$ cat config.mk
export PLATFORM = ihp-sg13g2
export DESIGN_NAME = data_mem_ctrl_flat
export DESIGN_NICKNAME = d
export VERILOG_FILES = /design/src/rtl/data_mem_ctrl_pkg.sv /design/src/rtl/data_mem_ctrl_if.sv /design/src/rtl/data_mem_ctrl_timeout_counter.sv /design/src/rtl/data_mem_ctrl.sv /design/src/flat_wrapper.sv
export SDC_FILE = /design/constraint.sdc
export NUM_CORES = 1
export LEC_CHECK = 0
export BUFFER_PORTS_ARGS = -buffer_cell sg13g2_buf_1
export CAP_MARGIN = 20
export CORE_UTILIZATION = 55
export DETAILED_ROUTE_END_ITERATION = 10
export GPL_TIMING_DRIVEN = 1
export PLACE_DENSITY = 0.88
export SETUP_SLACK_MARGIN = 0.5
export SYNTH_ARGS = -nofsm -noshare
export SYNTH_HDL_FRONTEND = slang
export SYNTH_SLANG_ARGS = --single-unit
$ cat constraint.sdc
create_clock -name clk -period 1.5 [get_ports clk]
set_input_delay 0.3 -clock clk [delete_from_list [all_inputs] [get_ports clk]]
set_output_delay 0.3 -clock clk [all_outputs]
set_load 0.03 [all_outputs]
$ cat src/rtl/data_mem_ctrl_pkg.sv
// ---------------------------------------------------------------
// mips_pkg : shared FSM state encoding and default data width
// Rev 1.0
// ---------------------------------------------------------------
`default_nettype none

package mips_pkg;
   localparam int DATA_WIDTH_DEF = 32;

   typedef enum logic [1:0] {
      IDLE   = 2'd0,
      ACCESS = 2'd1,
      DONE   = 2'd2
   } state_t;
endpackage

`default_nettype wire

$ cat src/rtl/data_mem_ctrl_if.sv
// ---------------------------------------------------------------
// data_mem_ctrl_if : core-side request and memory-side bus bundle
// Rev 1.0
// ---------------------------------------------------------------
`default_nettype none

interface data_mem_ctrl_if
   import mips_pkg::*;
#(
   parameter int DATA_WIDTH = DATA_WIDTH_DEF
);
   logic                  MemRead;
   logic                  MemWrite;
   logic [DATA_WIDTH-1:0] ALUResult;
   logic [DATA_WIDTH-1:0] WD;
   logic [DATA_WIDTH-1:0] RD;
   logic                  stall;
   logic                  mem_err;
   logic                  mem_req;
   logic                  mem_we;
   logic [DATA_WIDTH-3:0] mem_addr;
   logic [DATA_WIDTH-1:0] mem_wdata;
   logic [DATA_WIDTH-1:0] mem_rdata;
   logic                  mem_ready;

   modport slave (
      input  MemRead, MemWrite, ALUResult, WD, mem_rdata, mem_ready,
      output RD, stall, mem_err, mem_req, mem_we, mem_addr, mem_wdata
   );

   modport master (
      output MemRead, MemWrite, ALUResult, WD, mem_rdata, mem_ready,
      input  RD, stall, mem_err, mem_req, mem_we, mem_addr, mem_wdata
   );
endinterface

`default_nettype wire

$ cat src/rtl/data_mem_ctrl_timeout_counter.sv
// ---------------------------------------------------------------
// timeout_counter : counts unanswered ACCESS cycles, flags limit
// Rev 1.0
// ---------------------------------------------------------------
`default_nettype none

module timeout_counter #(
   parameter int TIMEOUT = 16
) (
   input  wire logic clk,
   input  wire logic rst,
   input  wire logic clr,
   input  wire logic en,
   output logic      expired
);
   localparam logic [7:0] LIMIT = 8'(TIMEOUT - 1);

   logic [7:0] cnt_q;
   logic [7:0] cnt_d;

   assign expired = (cnt_q == LIMIT);

   always_comb begin
      cnt_d = cnt_q;
      if (clr)
         cnt_d = '0;
      else if (en && !expired)
         cnt_d = cnt_q + 8'd1;
   end

   always_ff @(posedge clk or negedge rst) begin
      if (!rst)
         cnt_q <= '0;
      else
         cnt_q <= cnt_d;
   end
endmodule

`default_nettype wire

$ cat src/rtl/data_mem_ctrl.sv
// ---------------------------------------------------------------
// data_mem_ctrl : single-outstanding data-memory access controller
// Rev 1.0
// ---------------------------------------------------------------
`default_nettype none

module data_mem_ctrl
   import mips_pkg::*;
#(
   parameter int DATA_WIDTH = DATA_WIDTH_DEF,
   parameter int TIMEOUT    = 16
) (
   input  wire logic      clk,
   input  wire logic      rst,
   data_mem_ctrl_if.slave bus
);
   state_t                state_q, state_d;
   logic [DATA_WIDTH-3:0] addr_q, addr_d;
   logic [DATA_WIDTH-1:0] wdata_q, wdata_d;
   logic [DATA_WIDTH-1:0] rd_q, rd_d;
   logic                  we_q, we_d;
   logic                  err_q, err_d;
   logic                  stall_w;
   logic                  req_w;
   logic                  tmo_expired;

   timeout_counter #(.TIMEOUT(TIMEOUT)) u_tmo (
      .clk     (clk),
      .rst     (rst),
      .clr     (state_q != ACCESS),
      .en      ((state_q == ACCESS) && !bus.mem_ready),
      .expired (tmo_expired)
   );

   always_comb begin
      state_d = state_q;
      addr_d  = addr_q;
      wdata_d = wdata_q;
      rd_d    = rd_q;
      we_d    = we_q;
      err_d   = err_q;
      stall_w = 1'b0;
      req_w   = 1'b0;
      case (state_q)
         IDLE: begin
            if (bus.MemRead || bus.MemWrite) begin
               stall_w = 1'b1;
               if ((bus.MemRead ^ bus.MemWrite) && (bus.ALUResult[1:0] == 2'b00)) begin
                  addr_d  = bus.ALUResult[DATA_WIDTH-1:2];
                  wdata_d = bus.WD;
                  we_d    = bus.MemWrite;
                  state_d = ACCESS;
               end else begin
                  err_d   = 1'b1;
                  state_d = DONE;
               end
            end
         end
         ACCESS: begin
            stall_w = 1'b1;
            req_w   = 1'b1;
            // A response on the limit cycle wins over the timeout
            if (bus.mem_ready) begin
               if (!we_q)
                  rd_d = bus.mem_rdata;
               state_d = DONE;
            end else if (tmo_expired) begin
               if (!we_q)
                  rd_d = '0;
               err_d   = 1'b1;
               state_d = DONE;
            end
         end
         DONE:    state_d = IDLE;
         default: state_d = IDLE;
      endcase
   end

   always_ff @(posedge clk or negedge rst) begin
      if (!rst) begin
         state_q <= IDLE;
         addr_q  <= '0;
         wdata_q <= '0;
         rd_q    <= '0;
         we_q    <= 1'b0;
         err_q   <= 1'b0;
      end else begin
         state_q <= state_d;
         addr_q  <= addr_d;
         wdata_q <= wdata_d;
         rd_q    <= rd_d;
         we_q    <= we_d;
         err_q   <= err_d;
      end
   end

   assign bus.RD        = rd_q;
   assign bus.stall     = stall_w;
   assign bus.mem_err   = err_q;
   assign bus.mem_req   = req_w;
   assign bus.mem_we    = we_q;
   assign bus.mem_addr  = addr_q;
   assign bus.mem_wdata = wdata_q;
endmodule

`default_nettype wire
$ cat src/flat_wrapper.sv
// flat-port wrapper written by rule: the top's interface ports become plain ports
module data_mem_ctrl_flat import mips_pkg::*;
#(
   parameter int DATA_WIDTH = DATA_WIDTH_DEF,
   parameter int TIMEOUT    = 16
)
  (clk, rst, bus_MemRead, bus_MemWrite, bus_ALUResult, bus_WD, bus_mem_rdata, bus_mem_ready, bus_RD, bus_stall, bus_mem_err, bus_mem_req, bus_mem_we, bus_mem_addr, bus_mem_wdata);
  data_mem_ctrl_if #(.DATA_WIDTH(DATA_WIDTH)) bus_i ();
  input  wire logic clk;
  input  wire logic rst;
  input wire logic [$bits(bus_i.MemRead)-1:0] bus_MemRead;
  input wire logic [$bits(bus_i.MemWrite)-1:0] bus_MemWrite;
  input wire logic [$bits(bus_i.ALUResult)-1:0] bus_ALUResult;
  input wire logic [$bits(bus_i.WD)-1:0] bus_WD;
  input wire logic [$bits(bus_i.mem_rdata)-1:0] bus_mem_rdata;
  input wire logic [$bits(bus_i.mem_ready)-1:0] bus_mem_ready;
  output wire logic [$bits(bus_i.RD)-1:0] bus_RD;
  output wire logic [$bits(bus_i.stall)-1:0] bus_stall;
  output wire logic [$bits(bus_i.mem_err)-1:0] bus_mem_err;
  output wire logic [$bits(bus_i.mem_req)-1:0] bus_mem_req;
  output wire logic [$bits(bus_i.mem_we)-1:0] bus_mem_we;
  output wire logic [$bits(bus_i.mem_addr)-1:0] bus_mem_addr;
  output wire logic [$bits(bus_i.mem_wdata)-1:0] bus_mem_wdata;
  assign bus_i.MemRead = bus_MemRead;
  assign bus_i.MemWrite = bus_MemWrite;
  assign bus_i.ALUResult = bus_ALUResult;
  assign bus_i.WD = bus_WD;
  assign bus_i.mem_rdata = bus_mem_rdata;
  assign bus_i.mem_ready = bus_mem_ready;
  assign bus_RD = bus_i.RD;
  assign bus_stall = bus_i.stall;
  assign bus_mem_err = bus_i.mem_err;
  assign bus_mem_req = bus_i.mem_req;
  assign bus_mem_we = bus_i.mem_we;
  assign bus_mem_addr = bus_i.mem_addr;
  assign bus_mem_wdata = bus_i.mem_wdata;
  data_mem_ctrl #(.DATA_WIDTH(DATA_WIDTH), .TIMEOUT(TIMEOUT)) u_core (.clk(clk), .rst(rst), .bus(bus_i));
endmodule
==> metrics.txt, run 1 <==
Hold Path Cell Cnt=2; Area Overhead vs Synth=42.9%; detailed placement HPWL=16800 um; r2r setup slk=320 ps; Yosys reg bits=106; clk sinks=106; Post-Syn Instances=428; CTS tree=built; first-pass GRT wire length=33500 um; pins over their fanout limit=1; crit share post-route=78.8%; status=complete, but fails checks; Routed Metal4 length=2080 um; Crit path required time=1710 ps; buffers plus inverters on the worst setup path=4; Avg Cell Area, Syn=21.4 um^2; Worst-path clk slew=40 ps; top cell type's share of synthesized area=56.8%; Max VDD drop=14.3 mV; RSZ-0062 raised after global routing=true; skew final=5.69 ps; crit path DAT=1400 ps; Mapped Nets=529; warnings from Yosys=1; CTS buffer count=17; grt ovf=0; FF-to-FF path depth=7; Synth cell types=30; die height=164 um; PwrDens=774 mW/mm^2; post-route cell area=0.0131 mm^2; Mapped Area=0.00914 mm^2; Overall Global Routing Usage=11.1%; antenna-violating nets left=0; die area=0.0269 mm^2; slowest stage cell on the critical path=dfrbpq_2; Clock Tree Buf Depth=2; Endpoint, Worst Hold=u_core.bus.mem_addr[26]; routed wire length=26500 um; proportion of layout cells with a drive suffix above 1=33.2%; vias per cell=6.74; CP max FO=5; GP Congestion=0.613; Final min period=1180 ps; family with the most delay on the worst path=buffers and inverters; Setup TNS=0 ps; Ant. Diodes=0; maxcap violations=0; largest net degree at the start of global routing=17; Core Area=0.0160 mm^2; Metal3 WL=10300 um; post-placement cell area=0.0105 mm^2; Synth area leaders=dfrbpq_1 57%, mux2_1 12%, o21ai_1 7.0%, nand4_1 4.3%, buf_16 4.0%; Worst-Margin Slew=279 ps; r2r endpoint=u_core.bus.mem_addr[23]; Fmax=846 MHz; register area share after synthesis=56.8%; Metal2 wire length=14200 um; Worst-Skew Late Latency=330 ps; violations in the final reports=fanout limit; IO Port Bufs=198; worst stage delay on the critical path=220 ps; CP Capture Type=flip-flop; # setup viols final=0; commonest non-fill, non-tap cell in the layout=buf_1; Reg2Reg Launch Point=u_core.state_q[0]; # DRC=0; Initial Utilization=57.0%; Synth area leader=dfrbpq_1; Die X=164 um; CP Launch Type=flip-flop; vias in the first global route=4575; TAP cells=0; IO Pins=199; Leakage Power=0.340 uW; clock root buffer=buf_4; final-report max-slew violation count=0; Final Hold Vio Count=0; Hold Crit Class=input port to flip-flop; hold-fix buffers at CTS=0; drt wl/cell=36.8 um; H-Tree Depth=4; via count=4869; Hold Startpoint=bus_ALUResult[28]; CP cell instances=buf_1, nor4_2, nand2_2, buf_8, buf_2, buf_16, mux2_1; WS Path Type=flip-flop to flip-flop; initial antenna violation count=0; nets=819; initial drt markers=487; num rows=33; most frequent cells in the layout=163 x buf_1, 87 x buf_8, 71 x o21ai_1; slew margin rel.=88.9%; drt first pass iters=5
-- synth_stat cells --
cell / n
nor2b_1: 35
nand3b_1: 1
nand2_1: 1
nor4_1: 2
nor2_1: 4
and2_1: 3
mux2_2: 4
a21o_1: 1
buf_8: 2
nand4_1: 36
nor4_2: 1
nand2_2: 1
nand3_1: 32
nor3_1: 4
buf_1: 7
o21ai_1: 71
nand2b_2: 1
or2_1: 1
buf_4: 6
a21oi_1: 6
buf_16: 8
inv_1: 8
or4_1: 3
xor2_1: 1
and3_1: 2
mux2_1: 61
a22oi_1: 1
or3_1: 1
dfrbpq_1: 106
buf_2: 18
-- stage by stage --
| stage | cells | hold WS [ps] | util (%) | worst slack, ps | total power (uW) |
|---|---|---|---|---|---|
| floorplan | 428 | 308 | - | 511 | 6480 |
| global route | 722 | 123 | 81.4 | 258 | 10400 |
| global placement | 658 | 297 | 65.4 | 310 | 7150 |
| CTS | 704 | 134 | 73.1 | 361 | 8970 |
| finish | 722 | 151 | 81.4 | 318 | 10100 |
| detailed placement | 658 | 306 | 65.4 | 248 | 7240 |
-- registers in the layout, indices dropped and copies added, names as in the netlist --
register and count:
u_core.u_tmo.cnt_q 8, u_core.bus.RD 32, u_core.bus.mem_we 1, u_core.bus.mem_err 1, u_core.bus.mem_addr 30, u_core.state_q 2
u_core.bus.mem_wdata 32
-- area by class of cell --
cell class                 instances  area [um^2]
inverter                           8         49.0
multi-input combinational        273         3230
sequential                       106         5300
clock inverter                     6         32.7
clock buffer                      17          392
fill                             499         2980
timing repair buffer             312         4070
-- what timing repair did --
action | in CTS | in global routing
resized for setup | 145 | 226
pin swaps | 19 | 43
endpoints found under the setup margin | 167 | 189
setup buffers | 23 | 18
-- how the worst max path moves through the flow --
| stage | startpoint | endpoint | slack, ps | cells past startpoint |
|---|---|---|---|---|
| after floorplan | bus_mem_ready | u_core.u_tmo.cnt_q[7] | 510 | 5 |
| after global placement | bus_MemWrite | u_core.bus.mem_wdata[20] | 310 | 6 |
| after detailed placement | bus_ALUResult[0] | u_core.bus.mem_wdata[20] | 250 | 6 |
| after CTS | u_core.state_q[0] | bus_stall | 360 | 3 |
| after global routing | u_core.state_q[0] | u_core.bus.mem_addr[17] | 260 | 7 |
| final | u_core.state_q[0] | u_core.bus.mem_addr[23] | 320 | 7 |
-- logic make-up after synthesis --
| kind of cell | synth area share (%) |
|---|---|
| simple gates | 13.9 |
| flops | 56.8 |
| compound gates | 7.90 |
| mux | 13.0 |
| buf+inv | 8.26 |
| xor+xnor | 0.159 |
-- layer usage --
metal   GRT usage [%]  share of wire (%)  vias to the layer above
Metal3           16.3                 39                      328
Metal4          0.272                7.8                        4
Metal2           29.3                 53                     2319
Metal1              -                  -                     2218
Metal5              0              0.030                        -
-- report_power, final --
part	switching, uW	total [uW]	internal [uW]
Clock	717	1530	817
Sequential	478	5300	4830
Combinational	1530	3280	1750
Total	2720	10100	7390
-- worst register-to-register path: cells and delay by family, from the launching register on --
| kind | cells | stage delay [ps] |
|---|---|---|
| flops | 1 | 220 |
| simple gates | 2 | 300 |
| buf+inv | 4 | 400 |
| mux | 1 | 140 |
Note: power is estimated with default switching activity, not from simulation.
==> run 2, diff against run 1 <==
- CORE_UTILIZATION: 55 -> 51
- PLACE_DENSITY: 0.88 -> 0.82
- clock period: 1.5 -> 1.1 ns (I/O delays scaled with it)
==> run 2 against run 1 <==
Compared with the run above: the flow still finishes with violations (fanout limit); via count increased by 12%; sequential cell count unchanged; sequential share of layout area decreased by 3.9 points; maximum frequency increased by 7.8%; worst hold slack got worse by 82 ps; clock-buffer cell count increased by 9; largest power group unchanged; highest routed layer unchanged.
==> metrics.txt, run 2 (synthesis results as in run 1) <==
Internal=11000 uW; CP cell instances=nand2b_2, buf_1, buf_8, buf_16, buf_1, buf_1, o21ai_1, nand3_1; status=complete, but fails checks; Overall Global Routing Usage=12.6%; Setup TNS=0 ps; TAP cells=0; PwrDens=1040 mW/mm^2; WS Path Type=flip-flop to flip-flop; Final min period=1100 ps; Ant. Diodes=0; drt wl/cell=36.5 um; Finished Layout Cells=829; family with the most delay on the worst path=buffers and inverters; Max VDD drop=20.2 mV; worst stage delay on the critical path=190 ps; initial antenna violation count=0; proportion of layout cells with a drive suffix above 1=37.3%; CP most frequent cell=buf_1; switching power of the nets=4160 uW; Final Hold Vio Count=0; Routed Metal4 length=2740 um; crit path DAT=1320 ps; crit share post-route=99.7%; H-Tree Depth=4; routed wire length=30200 um; Die X=169 um; Worst-Margin Slew=236 ps; r2r setup slk=3 ps; violations in the final reports=fanout limit; Area Overhead vs Synth=60.5%; nets=917; Endpoint, Worst Hold=u_core.bus.mem_addr[7]; final-report max-slew violation count=0; FF-to-FF path depth=8; clock root buffer=buf_4; Hold Crit Class=input port to flip-flop; grt ovf=0; Flop pwr share=48.6%; Leakage Power=0.377 uW; Core Area=0.0177 mm^2; Gate power share=36.4%; switch share=27.4%; CTS tree=built; IO Port Bufs=198; CTS buffer count=17; placed cell count=665; first-pass GRT wire length=39300 um; RSZ-0062 raised after global routing=true; skew final=3.74 ps; antenna-violating nets left=0; maxcap violations=0; Worst-path clk slew=40 ps; largest net degree at the start of global routing=17; num rows=35; dpl ws=0.125 ps; IO Pins=199; via count=5464; # setup viols final=0; die area=0.0285 mm^2; most frequent cells in the layout=255 x buf_1, 140 x buf_8, 106 x dfrbpq_2; slew margin rel.=90.6%; # DRC=0; CP Capture Type=flip-flop; GP Congestion=0.599; Crit path required time=1320 ps; Reg2Reg Launch Point=u_core.state_q[1]; CP Launch Type=flip-flop; post-layout util=83.1%; detailed placement HPWL=16500 um; Metal3 WL=11700 um; vias in the first global route=5068; number of fill cells=517; Hold Startpoint=bus_ALUResult[9]; post-route setup slack=2.85 ps; Fmax=911 MHz; Hold Path Cell Cnt=2; pins over their fanout limit=1; Initial Utilization=51.8%; Clock Tree Buf Depth=2; r2r endpoint=u_core.bus.RD[0]; initial drt markers=577; CP max FO=7; Worst-Skew Late Latency=340 ps; clk sinks=106; vias per cell=6.59; clock power share=15.0%; hold-fix buffers at CTS=0; die height=169 um; buffers plus inverters on the worst setup path=5; commonest non-fill, non-tap cell in the layout=buf_1; Metal2 wire length=15800 um; drt first pass iters=5; slowest stage cell on the critical path=dfrbpq_2
[run 2: changes by cell type in the layout (fill, tap and decap cells not counted), moves of 3 or more]
cell | before | now
buf_1 | 163 | 255
dfrbpq_2 | 59 | 106
nor3_2 | 1 | 4
buf_8 | 87 | 140
dfrbpq_1 | 47 | 0
nor3_1 | 3 | 0
buf_4 | 33 | 10
buf_2 | 37 | 21
[run 2: layer usage]
layer / track usage (%) / up-vias / share of wire (%)
Metal5: 0 / - / 0.12
Metal4: 0.897 / 6 / 9.0
Metal3: 17.8 / 368 / 39
Metal2: 33.7 / 2669 / 52
Metal1: - / 2421 / -
[run 2: worst max path at each step]
stage / startpoint / endpoint / cells after the start / slack [ps]
floorplan: bus_ALUResult[1] / u_core.bus.mem_we / 5 / 210
global route: u_core.state_q[1] / u_core.bus.RD[2] / 8 / -40
finish: u_core.state_q[1] / u_core.bus.RD[0] / 8 / 3
detailed placement: bus_ALUResult[1] / u_core.bus.mem_wdata[12] / 6 / 0.1
global placement: bus_ALUResult[1] / u_core.bus.mem_wdata[12] / 6 / 40
CTS: u_core.state_q[1] / bus_mem_req / 4 / 30
[run 2: power groups by stage]
stage,Combinational (uW),Sequential (uW),Clock [uW]
floorplan,1080,7790,0
global placement,2910,6910,0
detailed placement,3010,6920,0
CTS,5000,7260,2210
global route,5730,7440,2440
finish,5540,7390,2280
[run 2: area by class of cell]
type / instances / area (um^2) / area share [%]
timing repair buffer: 410 / 5480 / 37.4
inverter: 8 / 50.8 / 0.346
multi-input combinational: 273 / 3260 / 22.2
clock buffer: 26 / 457 / 3.12
clock inverter: 6 / 32.7 / 0.223
sequential: 106 / 5390 / 36.7
[run 2: worst reg2reg max path, stage by stage (launching register included)]
cell and delay [ps]:
dfrbpq_2 190, nand2b_2 140, buf_1 110, buf_8 90
buf_16 80, buf_1 90, buf_1 70, o21ai_1 100
nand3_1 100
[run 2: through the flow]
step / hold slack [ps] / area (um^2) / power (uW)
detailed placement: 310 / 10800 / 9940
floorplan: 308 / 9340 / 8870
global placement: 301 / 10800 / 9820
global route: 38.7 / 14700 / 15600
CTS: 49.9 / 13900 / 14500
finish: 69.2 / 14700 / 15200
[run 2: repair_timing]
item / CTS / global route
endpoints found under the hold margin: 0 / 0
pin swaps: 22 / 26
setup buffers: 76 / 56
setup endpoints to repair: 204 / 204
resized for setup: 431 / 47
==> run 3, diff against run 2 <==
- CORE_MARGIN: default -> 35
- PLACE_DENSITY: 0.82 -> default
- PLACE_DENSITY_LB_ADDON: default -> 0.1
- SETUP_SLACK_MARGIN: 0.5 -> 0.02
==> run 3 against run 2 <==
Compared with the run above: the run ends with fanout limit, setup timing unresolved; die area grew 46%; worst hold slack about the same; sequential share of layout area increased by 8.8 points; routed wire length decreased by 21%; first-iteration DRC count fell by 56%; non-clock buffer count shrank 112; clock power fell by 9.6%; cell area decreased by 22%; setup slack got worse by 12 ps; combinational power shrank 43%; cell count is 15% lower; critical endpoint is now bus_stall; largest power group unchanged.
==> metrics.txt, run 3 (synthesis results as in run 1) <==
status=complete, but fails checks; violations in the final reports=fanout limit, setup timing; hold slack=69.3 ps; IO Port Bufs=198; WS Path Type=flip-flop to primary output; Finished Layout Cells=708; vias in the first global route=4366; CP Launch Type=flip-flop; number of fill cells=828; hold-fix buffers at CTS=0; slew margin rel.=90.2%; routed wire length=23800 um; Tot Pwr=12000 uW; skew final=6.40 ps; Clock Tree Buf Depth=2; CTS tree=built; grt ovf=0; # DRC=0; Area Overhead vs Synth=25.0%; Crit path required time=880 ps; die area=0.0416 mm^2; RSZ-0062 raised after global routing=true; final-report max-slew violation count=0; Final min period=1110 ps; largest net degree at the start of global routing=17; Worst-Margin Slew=245 ps; Die X=204 um; maxcap violations=0; CTS buffer count=17; worst stage delay on the critical path=210 ps; Final Hold Vio Count=0; buffers plus inverters on the worst setup path=2; crit path DAT=890 ps; slowest stage cell on the critical path=dfrbpq_2; Worst-Skew Late Latency=340 ps; H-Tree Depth=4; CP cell instances=buf_8, nor3_2, nor2_1, buf_2; Fmax=901 MHz; IO Pins=199; via count=4174; clock root buffer=buf_4; Worst-path clk slew=40 ps; pins over their fanout limit=1; Reg area=0.00520 mm^2; antenna-violating nets left=0; initial antenna violation count=0; area of the multi-input gates=0.00320 mm^2; drt wl/cell=33.6 um; Ant. Diodes=0; commonest non-fill, non-tap cell in the layout=buf_1; die height=204 um; crit share post-route=101%; drt first pass iters=4; Leakage Power=0.434 uW; placed cell count=673; TAP cells=0; Hold Crit Class=input port to flip-flop; first-pass GRT wire length=34300 um; family with the most delay on the worst path=flip-flops; num rows=34; vias per cell=5.90; GP Congestion=0.589; # setup viols final=1; initial drt markers=256; most frequent cells in the layout=248 x buf_1, 103 x dfrbpq_1, 71 x o21ai_1; nets=805; PwrDens=1050 mW/mm^2; CP max FO=5; proportion of layout cells with a drive suffix above 1=11.3%; Core Area=0.0171 mm^2; CP Capture Type=primary output; clk sinks=106; dpl ws=-3.63 ps; Initial Utilization=53.3%; post-route setup slack=-9.53 ps; detailed placement HPWL=20000 um; Max VDD drop=27.8 mV; Overall Global Routing Usage=7.43%; r2r setup slk=70 ps
==> run 3: cell types whose count changed in the layout (fill, tap and decap cells not counted), sizes merged <==
cell,before,now
buf,436,315
==> run 3: path summary, 6_finish.rpt <==
check	start	end	cells after the start
worst max-delay path	u_core.state_q[0]	bus_stall	4
worst min-delay path	bus_ALUResult[26]	u_core.bus.mem_addr[24]	2
worst max register to register	u_core.state_q[1]	u_core.bus.mem_wdata[10]	7
worst min register to register	u_core.bus.mem_addr[4]	u_core.bus.mem_addr[4]	1
max in group asynchronous	rst	u_core.bus.RD[14]	5
min in group asynchronous	rst	u_core.bus.RD[30]	2
==> run 3: through the flow <==
stage,util (%),TNS (ps),cell area (um^2)
floorplan,-,0,9140
global placement,62.6,0,10700
detailed placement,62.7,-8.80,10800
CTS,66.0,-52.6,11300
global route,66.6,-123,11400
finish,66.6,-9.53,11400
==> run 3: layout make-up <==
type | count | area share [%]
clock inverters | 6 | 0.286
flip-flops and latches | 106 | 45.5
clock buffers | 17 | 3.43
inverters | 8 | 0.429
multi-input cells | 273 | 28.0
repair buffers | 298 | 22.3
==> run 3: repair_timing <==
item | CTS | global route
setup endpoints to repair | 7 | 67
hold endpoints to repair | 0 | 0
gates resized for setup | 18 | 18
pin swaps | 3 | 6
setup buffers | 5 | 8
gates cloned | 0 | 0
==> run 3: power by group <==
group	switching (uW)	internal [uW]	total (uW)
registers	363	6470	6830
logic	1970	1190	3160
clock network	941	1110	2060
==> run 3: routing by layer <==
layer | part of all wire (%) | wire [um] | vias up | GRT usage, %
Metal1 | - | - | 2186 | -
Metal3 | 45 | 10700 | 75 | 11.9
Metal4 | 1.8 | 417 | 0 | 0
Metal2 | 53 | 12700 | 1913 | 18.5
Metal5 | 0 | 0 | - | 0
